$ cat src/rtl/fir_pkg.sv
// fir_pkg: shared widths, FSM state encoding and output saturation for the FIR MAC
package fir_pkg;

    localparam int DEF_DATA_W = 16;
    localparam int DEF_COEF_W = 16;
    localparam int DEF_NTAPS  = 32;
    localparam int DEF_OUT_W  = 32;
    localparam int SAT_W      = 128;

    typedef enum logic [1:0] {
        IDLE = 2'd0,
        MAC  = 2'd1,
        DONE = 2'd2
    } fir_state_e;

    // Clamp a sign-extended value into the signed range of out_w bits
    function automatic logic signed [SAT_W-1:0] saturate(input logic signed [SAT_W-1:0] v,
                                                         input int out_w);
        logic signed [SAT_W-1:0] hi;
        logic signed [SAT_W-1:0] lo;
        hi = (SAT_W'(1) <<< (out_w - 1)) - SAT_W'(1);
        lo = -hi - SAT_W'(1);
        return (v > hi) ? hi : (v < lo) ? lo : v;
    endfunction

endpackage

$ cat src/rtl/fir_delay_line.sv
// fir_delay_line: circular sample buffer, one write port and an indexed read of x[n-k]
module fir_delay_line
    import fir_pkg::*;
#(
    parameter int DATA_W = DEF_DATA_W,
    parameter int NTAPS  = DEF_NTAPS,
    parameter int AW     = $clog2(NTAPS)
) (
    input  logic                     clk_i,
    input  logic                     rst_ni,
    input  logic                     we_i,
    input  logic signed [DATA_W-1:0] data_i,
    input  logic [AW-1:0]            k_i,
    output logic signed [DATA_W-1:0] data_o
);

    logic signed [DATA_W-1:0] mem_q [NTAPS];
    logic [AW-1:0]            wptr_q;
    logic [AW-1:0]            wptr_d;
    logic [AW-1:0]            rd_idx;
    logic [AW:0]              rd_sum;

    assign wptr_d = (wptr_q == AW'(NTAPS - 1)) ? '0 : wptr_q + AW'(1);

    // The newest sample sits one slot behind the write pointer; step back k more, modulo NTAPS
    assign rd_sum = {1'b0, wptr_q} + (AW+1)'(NTAPS - 1) - {1'b0, k_i};
    assign rd_idx = (rd_sum >= (AW+1)'(NTAPS)) ? AW'(rd_sum - (AW+1)'(NTAPS)) : AW'(rd_sum);
    assign data_o = mem_q[rd_idx];

    // Store an accepted sample and advance the write pointer
    always_ff @(posedge clk_i or negedge rst_ni) begin
        if (!rst_ni) begin
            for (int i = 0; i < NTAPS; i++) mem_q[i] <= '0;
            wptr_q <= '0;
        end else if (we_i) begin
            mem_q[wptr_q] <= data_i;
            wptr_q        <= wptr_d;
        end
    end

endmodule

$ cat src/rtl/fir_mac.sv
// fir_mac: FIR filter with one time-multiplexed multiplier and saturated output
module fir_mac
    import fir_pkg::*;
#(
    parameter int DATA_W = DEF_DATA_W,
    parameter int COEF_W = DEF_COEF_W,
    parameter int NTAPS  = DEF_NTAPS,
    parameter int OUT_W  = DEF_OUT_W,
    localparam int AW    = $clog2(NTAPS),
    localparam int ACC_W = DATA_W + COEF_W + AW
) (
    input  logic                     clk_i,
    input  logic                     rst_ni,
    input  logic                     valid_i,
    output logic                     ready_o,
    input  logic signed [DATA_W-1:0] data_i,
    output logic                     valid_o,
    output logic signed [OUT_W-1:0]  data_o,
    input  logic                     coef_we_i,
    input  logic [AW-1:0]            coef_addr_i,
    input  logic signed [COEF_W-1:0] coef_data_i,
    output logic                     coef_err_o
);

    localparam int PROD_W = DATA_W + COEF_W;

    fir_state_e               state_q, state_d;
    logic [AW-1:0]            k_q, k_d;
    logic signed [ACC_W-1:0]  acc_q, acc_d;
    logic signed [OUT_W-1:0]  data_q, data_d;
    logic                     valid_q, valid_d;
    logic                     err_q, err_d;
    logic signed [COEF_W-1:0] coef_q [NTAPS];
    logic signed [DATA_W-1:0] x_k;
    logic signed [COEF_W-1:0] c_k;
    logic signed [PROD_W-1:0] prod;
    logic                     accept;
    logic                     coef_ok;

    assign ready_o    = (state_q == IDLE);
    assign accept     = valid_i && ready_o;
    assign coef_ok    = coef_we_i && ready_o && (32'(coef_addr_i) < NTAPS);
    assign err_d      = coef_we_i && !coef_ok;
    assign valid_o    = valid_q;
    assign data_o     = data_q;
    assign coef_err_o = err_q;

    fir_delay_line #(
        .DATA_W(DATA_W),
        .NTAPS (NTAPS),
        .AW    (AW)
    ) u_delay (
        .clk_i (clk_i),
        .rst_ni(rst_ni),
        .we_i  (accept),
        .data_i(data_i),
        .k_i   (k_q),
        .data_o(x_k)
    );

    assign c_k  = coef_q[k_q];
    assign prod = PROD_W'(c_k) * PROD_W'(x_k);

    // Sequence one sample: accept in IDLE, NTAPS multiply-accumulate steps, then publish
    always_comb begin
        state_d = state_q;
        k_d     = k_q;
        acc_d   = acc_q;
        data_d  = data_q;
        valid_d = 1'b0;
        case (state_q)
            IDLE: begin
                if (accept) begin
                    state_d = MAC;
                    k_d     = '0;
                    acc_d   = '0;
                end
            end
            MAC: begin
                acc_d = acc_q + ACC_W'(prod);
                k_d   = (k_q == AW'(NTAPS - 1)) ? '0 : k_q + AW'(1);
                if (k_q == AW'(NTAPS - 1)) state_d = DONE;
            end
            DONE: begin
                data_d  = OUT_W'(saturate(SAT_W'(acc_q), OUT_W));
                valid_d = 1'b1;
                state_d = IDLE;
            end
            default: state_d = IDLE;
        endcase
    end

    // Control and datapath registers; reset abandons any computation in flight
    always_ff @(posedge clk_i or negedge rst_ni) begin
        if (!rst_ni) begin
            state_q <= IDLE;
            k_q     <= '0;
            acc_q   <= '0;
            data_q  <= '0;
            valid_q <= 1'b0;
            err_q   <= 1'b0;
        end else begin
            state_q <= state_d;
            k_q     <= k_d;
            acc_q   <= acc_d;
            data_q  <= data_d;
            valid_q <= valid_d;
            err_q   <= err_d;
        end
    end

    // Coefficient table, writable only while idle and in range
    always_ff @(posedge clk_i or negedge rst_ni) begin
        if (!rst_ni) begin
            for (int i = 0; i < NTAPS; i++) coef_q[i] <= '0;
        end else if (coef_ok) begin
            coef_q[coef_addr_i] <= coef_data_i;
        end
    end

endmodule

$ cat config.mk
export PLATFORM = asap7
export DESIGN_NAME = fir_mac
export DESIGN_NICKNAME = d
export VERILOG_FILES = /design/src/rtl/fir_pkg.sv /design/src/rtl/fir_delay_line.sv /design/src/rtl/fir_mac.sv
export SDC_FILE = /design/constraint.sdc
export NUM_CORES = 2
export LEC_CHECK = 0
export BUFFER_PORTS_ARGS = -buffer_cell BUFx2_ASAP7_75t_R
export CORE_UTILIZATION = 40
export CORNER = TC
export DETAILED_ROUTE_END_ITERATION = 6
export PLACE_DENSITY = 0.59
export SETUP_SLACK_MARGIN = 5.0
export SKIP_CTS_REPAIR_TIMING = 1
export SYNTH_ARGS = -nofsm -noshare
export SYNTH_HDL_FRONTEND = slang
export SYNTH_SLANG_ARGS = --single-unit
export TNS_END_PERCENT = 50
$ cat constraint.sdc
# times in ps, capacitances in fF
create_clock -name clk_i -period 2610 [get_ports clk_i]
set_input_delay 130.5 -clock clk_i [delete_from_list [all_inputs] [get_ports clk_i]]
set_output_delay 130.5 -clock clk_i [all_outputs]
set_load 5 [all_outputs]
Yosys cells after proc, flatten, opt, wreduce, memory -nomap -nowiden
Cells that the tools add are included.

word-level totals
  bits of input ports = 41
  memory bits (read-only) = 0
  word-level logic and storage cells = 132
  register bits after elaboration = 1,107
  memory bits (writable) = 0
  bits in latches = 0
  memories = 0

cells by class
  add/subtract/negate cells = 6
  magnitude comparators = 9
  shifts and indexed selects = 0
  bitwise gates (word level) = 4
  divide/modulo/power cells = 0
  reductions and logical operators = 10
  eq/ne operators = 6
  $mul = 1
  muxes and demuxes = 25

operators with widths
  cell                    count
  $bwmux W512             2
  $bmux W16 S5            2
  $demux W16 S5           2
  $mux W16                6
  $pmux W37 S2            1
  $mux W32                2
  $add A37 B32 Y37        1
  $gt A37 B32 Y1 const B  1
  $lt A37 B32 Y1 const B  1
  $mux W37                1
  $mul A16 B16 Y32        1
  $ge A6 B6 Y1 const B    5
  $not A5 Y6              4
  $mux W5                 4
  $lt A6 B1 Y1 const B    2
  $add A5 B1 Y5 const B   2
  $eq A5 B5 Y1 const B    2
  $pmux W5 S2             1
  $add A5 B5 Y6 const B   1
  $sub A6 B5 Y6           1
  $logic_and A1 B1 Y1     5
  $sub A5 B1 Y5 const B   1
  $mux W2                 2
  $pmux W2 S2             1
  other kinds (9)         10

Depth between registers and ports, before layout
  depth in word-level cells = 11
  gate-level depth with buffers = 47
  depth with buffers taken out = 33

Modules after synthesis
A second synthesis with hierarchy kept.

second synthesis, totals
  cells, all modules = 7,301
  area total of the unflattened synthesis = 1,005.656 um2

by module, submodules not included
  module          area each (um2)  seq. area each (um2)  instances  cells an instance
  fir_mac         619.854          223.657               1          4,729
  fir_delay_line  385.801          195.984               1          2,572

Worst setup path after synthesis
Ideal clock, no wire load.

  path type = flip-flop to flip-flop
  start = register k_q[0]
  end = register acc_q[35]
  cell stages (with the launch flop) = 44
  arrival time = 1,593.2 ps
  path buffers = 17
  library setup time = 27.1 ps
  period minus slack after synthesis = 1,620.3 ps
  slack = 989.7 ps
  required time = 2,582.9 ps
  cell sequence = DFFASRHQNx1 > BUFx6f > BUFx2 > BUFx4f > BUFx2 > BUFx2 > BUFx2 > BUFx2 > BUFx2 > NAND2x1 > FAx1 > BUFx2 > BUFx2 > BUFx2 > BUFx2 > BUFx2 > BUFx2 > BUFx2 > (+8 left out) > XOR2x2 > NAND2x1 > FAx1 > INVx1 > FAx1 > INVx1 > FAx1 > FAx1 > INVx1 > FAx1 > XOR2x2 > NAND2x1 > OR3x1 > OR3x1 > OA211x2 > OA21x2 > XOR2x2 > OAI22x1

between the ends
  longest elaborated chain between the ends = 10

RTL lines
  what                                           line                  RTL
  start: declaration                             fir_mac.sv:28         logic [AW-1:0] k_q, k_d;
  start signal: assignment                       fir_mac.sv:104        k_q <= k_d;
  $sub A6 B5 Y6                                  fir_delay_line.sv:26  assign rd_sum = {1'b0, wptr_q} + (AW+1)'(NTAPS - 1) - {1'b0, k_i};
  $sub A5 B1 Y5 or $ge A6 B6 Y1 (tied branches)  fir_delay_line.sv:27  assign rd_idx = (rd_sum >= (AW+1)'(NTAPS)) ? AW'(rd_sum - (AW+1)'(NTAPS)) : AW'(rd_sum);
  $mux W5                                        fir_delay_line.sv:27
  $not A5 Y6 (not written as such)               fir_delay_line.sv:28  assign data_o = mem_q[rd_idx];
  $bmux W16 S5                                   fir_delay_line.sv:28
  $mux W16 (not written as such) (2 in a row)    fir_delay_line.sv:28
  $mul A16 B16 Y32 *                             fir_mac.sv:62         assign prod = PROD_W'(c_k) * PROD_W'(x_k);
  $add A37 B32 Y37 *                             fir_mac.sv:80         acc_d = acc_q + ACC_W'(prod);
  $pmux W37 S2 *                                 fir_mac.sv:71         case (state_q)
  end signal: assignment                         fir_mac.sv:98         acc_q <= '0;
  end signal: assignment                         fir_mac.sv:105        acc_q <= acc_d;
  end: declaration                               fir_mac.sv:29         logic signed [ACC_W-1:0] acc_q, acc_d;

Mark *: on every way between the ends. The rest lies on a longest branch, timed or not. The select of a mux whose other input is x is not followed.
A chain may end at the register's enable or synchronous reset.

Final worst setup path
  start = register u_delay.wptr_q[0]
  end = register acc_q[24]

between the ends
  longest elaborated chain between the ends = 11

RTL lines
  what                                           line                  RTL
  start: declaration                             fir_delay_line.sv:18  logic [AW-1:0] wptr_q;
  start signal: assignment                       fir_delay_line.sv:37  wptr_q <= wptr_d;
  $add A5 B5 Y6 *                                fir_delay_line.sv:26
  $sub A6 B5 Y6 *                                fir_delay_line.sv:26
  $sub A5 B1 Y5 or $ge A6 B6 Y1 (tied branches)  fir_delay_line.sv:27
  $mux W5 *                                      fir_delay_line.sv:27
  $not A5 Y6 (not written as such) *             fir_delay_line.sv:28
  $bmux W16 S5 *                                 fir_delay_line.sv:28
  $mux W16 (not written as such) * (2 in a row)  fir_delay_line.sv:28
  $mul A16 B16 Y32 *                             fir_mac.sv:62
  $add A37 B32 Y37 *                             fir_mac.sv:80
  $pmux W37 S2 *                                 fir_mac.sv:71

Marks and branches as above.

==> impl_metrics.yaml <==
outcome:
  violations: "max-slew violations"
  outcome: "finished with violations"
sta:
  setup_viol: 0
  worst_pin_slew_ps: 330
  period_share_pct: 66.1
  finalCriticalPeriod_ps: 1725
  slew-limit-headroom_pct: -3.06
  whs_ps: 33.8
  maxSlewViolCount: 25
  finalSetupTns_ps: 0
  max_freq_mhz: 580
  worst_slack_ps: 885
  rsz0062_at_grt: "no"
  hold_violations: 0
  worst_clock_skew_ps: 15.6
clocking:
  cts_root_buf: "BUFx16f"
  clock_sinks: 1107
  h-tree-depth: 3
  clkLatencyLatePin_ps: 105
  cts_made_buffers: 67
  cts_tree: "done"
  clock_path_buffers: 3
  clk_pin_slew_ps: 15
critical_path:
  cp-end-kind: "register"
  worst-path-stages: 33
  rr_endpoint: "acc_q[24]$_DFFE_PN0P_"
  slowest_stage: "FAx1"
  timing.critical_path.max_delay_family: "simple AND/OR/NAND/NOR gates"
  crit_buf_inv: 7
  r2r_slack_ps: 885
  critPathCapture: "acc_q[24]$_DFFE_PN0P_"
  worstPathRequired_ps: 2684
  r2r_cells: 33
  arrival_ps: 1799
  setup.worst_path.class: "register to register"
  slowest_delay_ps: 145
  startpoint_type: "register"
  critPathLaunch: "u_delay.wptr_q[0]$_DFFE_PN0P_"
  worstPathMaxFanout: 139
  r2r-start: "u_delay.wptr_q[0]$_DFFE_PN0P_"
final_layout:
  drive_above_1_share_pct: 20.6
  syn2layout_area_growth_pct: 7.23
  antenna_cells: 0
  final_nets: 8568
  final_cells: 8844
  fillCellCount: 12500
placement:
  dpl.cell_count: 8721
  port_buffers: 75
  pre_cts_slack_ps: 926
  post-dp-hpwl_um: 15200
  globalplace.congestion: 0.575
logic_synthesis:
  yosys_most_used_dff: "DFFASRHQNx1"
  yosys.cell_types.count: 47
  synthArstFlopShare_pct: 100
  yosysSeqAreaShare_pct: 41.5
  avgSynthCellArea_um2: 0.135
  synthesis.area_um2: 1010
  syn_inst: 7477
  ys_ff_latch: 1107
  yosys_warnings: 1
floorplanning:
  start_util_pct: 40.3
  die_h_um: 52.3
  num_rows: 185
  die-area_um2: 2730
  coreArea_um2: 2510
  die-width_um: 52.3
  num_io_pins: 76
route:
  remaining_drc_errors: 0
  drt_first_pass_iters: 4
  vias: 69400
  wl_per_cell_um: 2.81
  ant_nets: 0
  wl_um: 24800
  viasPerCell: 7.84
  drt_iter0_markers: 1730
global_route:
  grtUsageTotal_pct: 10.7
  grt_pass1_vias: 61400
  grt_pass1_wl_um: 37000
  grt_max_degree: 143
  gr-total-overflow: 0
run:
  drv_cap: 0
worst_hold_path:
  worst_hold_path_type: "input port to asynchronous set/reset pin"
==> state kept, by name (all words and copies together), names as in the netlist <==
register	count
acc_q	37
coef_err_o	1
coef_q	512
data_o	32
k_q	5
state_q	2
u_delay.mem_q	512
u_delay.wptr_q	5
valid_o	1
==> layer usage <==
| layer | up-vias | wire length (um) | GRT usage (%) |
|---|---|---|---|
| M5 | 0 | 339 | 1.22 |
| M2 | 40900 | 9700 | 26.9 |
| M4 | 233 | 2550 | 2.18 |
| M6 | 0 | 0 | 0 |
| M1 | 24100 | - | - |
| M3 | 4184 | 12200 | 22.0 |
| M7 | - | 0 | 0 |
==> cells in the final DEF, fill, tap and decap left out, drive strengths merged, types with 6 or more instances in the layout <==
master and n:
AND2 587, AND3 224, AND4 24, AND5 6
AO21 1166, AO221 13, AO32 16, AOI21 26
AOI22 8, AOI221 10, BUF 284, DFFASRHQN 1107
FA 293, INV 700, MAJ 46, NAND2 419
NOR2 952, NOR3 6, OA21 241, OA211 275
OAI21 84, OAI22 25, OR2 76, OR3 376
OR4 22, TIEHI 1107, XNOR2 97, XOR2 74
==> through the flow <==
step / util (%) / area [um^2]
after global routing: 43.2 / 1080
after floorplan: - / 1060
after CTS: 43.2 / 1080
after global placement: 41.7 / 1050
final: 43.2 / 1080
after detailed placement: 41.7 / 1050
==> worst min-delay path by stage <==
stage | startpoint | to | slack (ps)
floorplan | data_o[0]$_DFFE_PN0P_ | data_o[0]$_DFFE_PN0P_ | 55
global placement | data_o[19]$_DFFE_PN0P_ | data_o[19]$_DFFE_PN0P_ | 57
detailed placement | data_o[6]$_DFFE_PN0P_ | data_o[6]$_DFFE_PN0P_ | 57
CTS | rst_ni | coef_q[118]$_DFFE_PN0P_ | 11
global route | rst_ni | coef_q[107]$_DFFE_PN0P_ | 26
finish | rst_ni | coef_q[107]$_DFFE_PN0P_ | 34
==> kinds of logic after synthesis <==
logic type | synth area share [%]
buffers and inverters | 7.43
AO/OA/AOI/OAI | 18.3
flip-flops | 41.5
other | 0.00433
adder cells (fa/ha/maj) | 6.52
AND/OR/NAND/NOR | 23.5
XOR/XNOR | 2.72
==> cell usage after synthesis (26+ instances only) <==
cell         count  share of area (%)
AOI21x1         26               0.30
XOR2x2          74                1.2
OA21x2         241                2.4
DFFASRHQNx1   1107                 42
AO21x1        1166                 10
AND2x2         585                5.1
NAND2x1        419                3.6
XNOR2x2         92                1.5
OR3x1          376                3.3
OAI21x1         84               0.97
BUFx2          556                4.0
OA211x2        275                3.2
AND3x1         224                1.9
INVx1          683                3.0
MAJx2           46               0.60
NOR2x1         951                8.2
OR2x2           76               0.66
FAx1           293                5.9
==> layout make-up <==
| cell class | instances | area (um^2) | share of cell area (%) |
|---|---|---|---|
| multi-input combinational | 5085 | 516 | 47.6 |
| sequential | 1107 | 420 | 38.7 |
| tie | 1107 | 48.4 | 4.47 |
| clock buffer | 105 | 34.2 | 3.15 |
| inverter | 687 | 30.2 | 2.79 |
| timing repair buffer | 179 | 16.4 | 1.51 |
| tap | 557 | 16.2 | 1.50 |
| clock inverter | 17 | 2.86 | 0.264 |
Power is not shown: default switching activity piles up to over one toggle a cycle in this logic, so the estimate is an artifact.
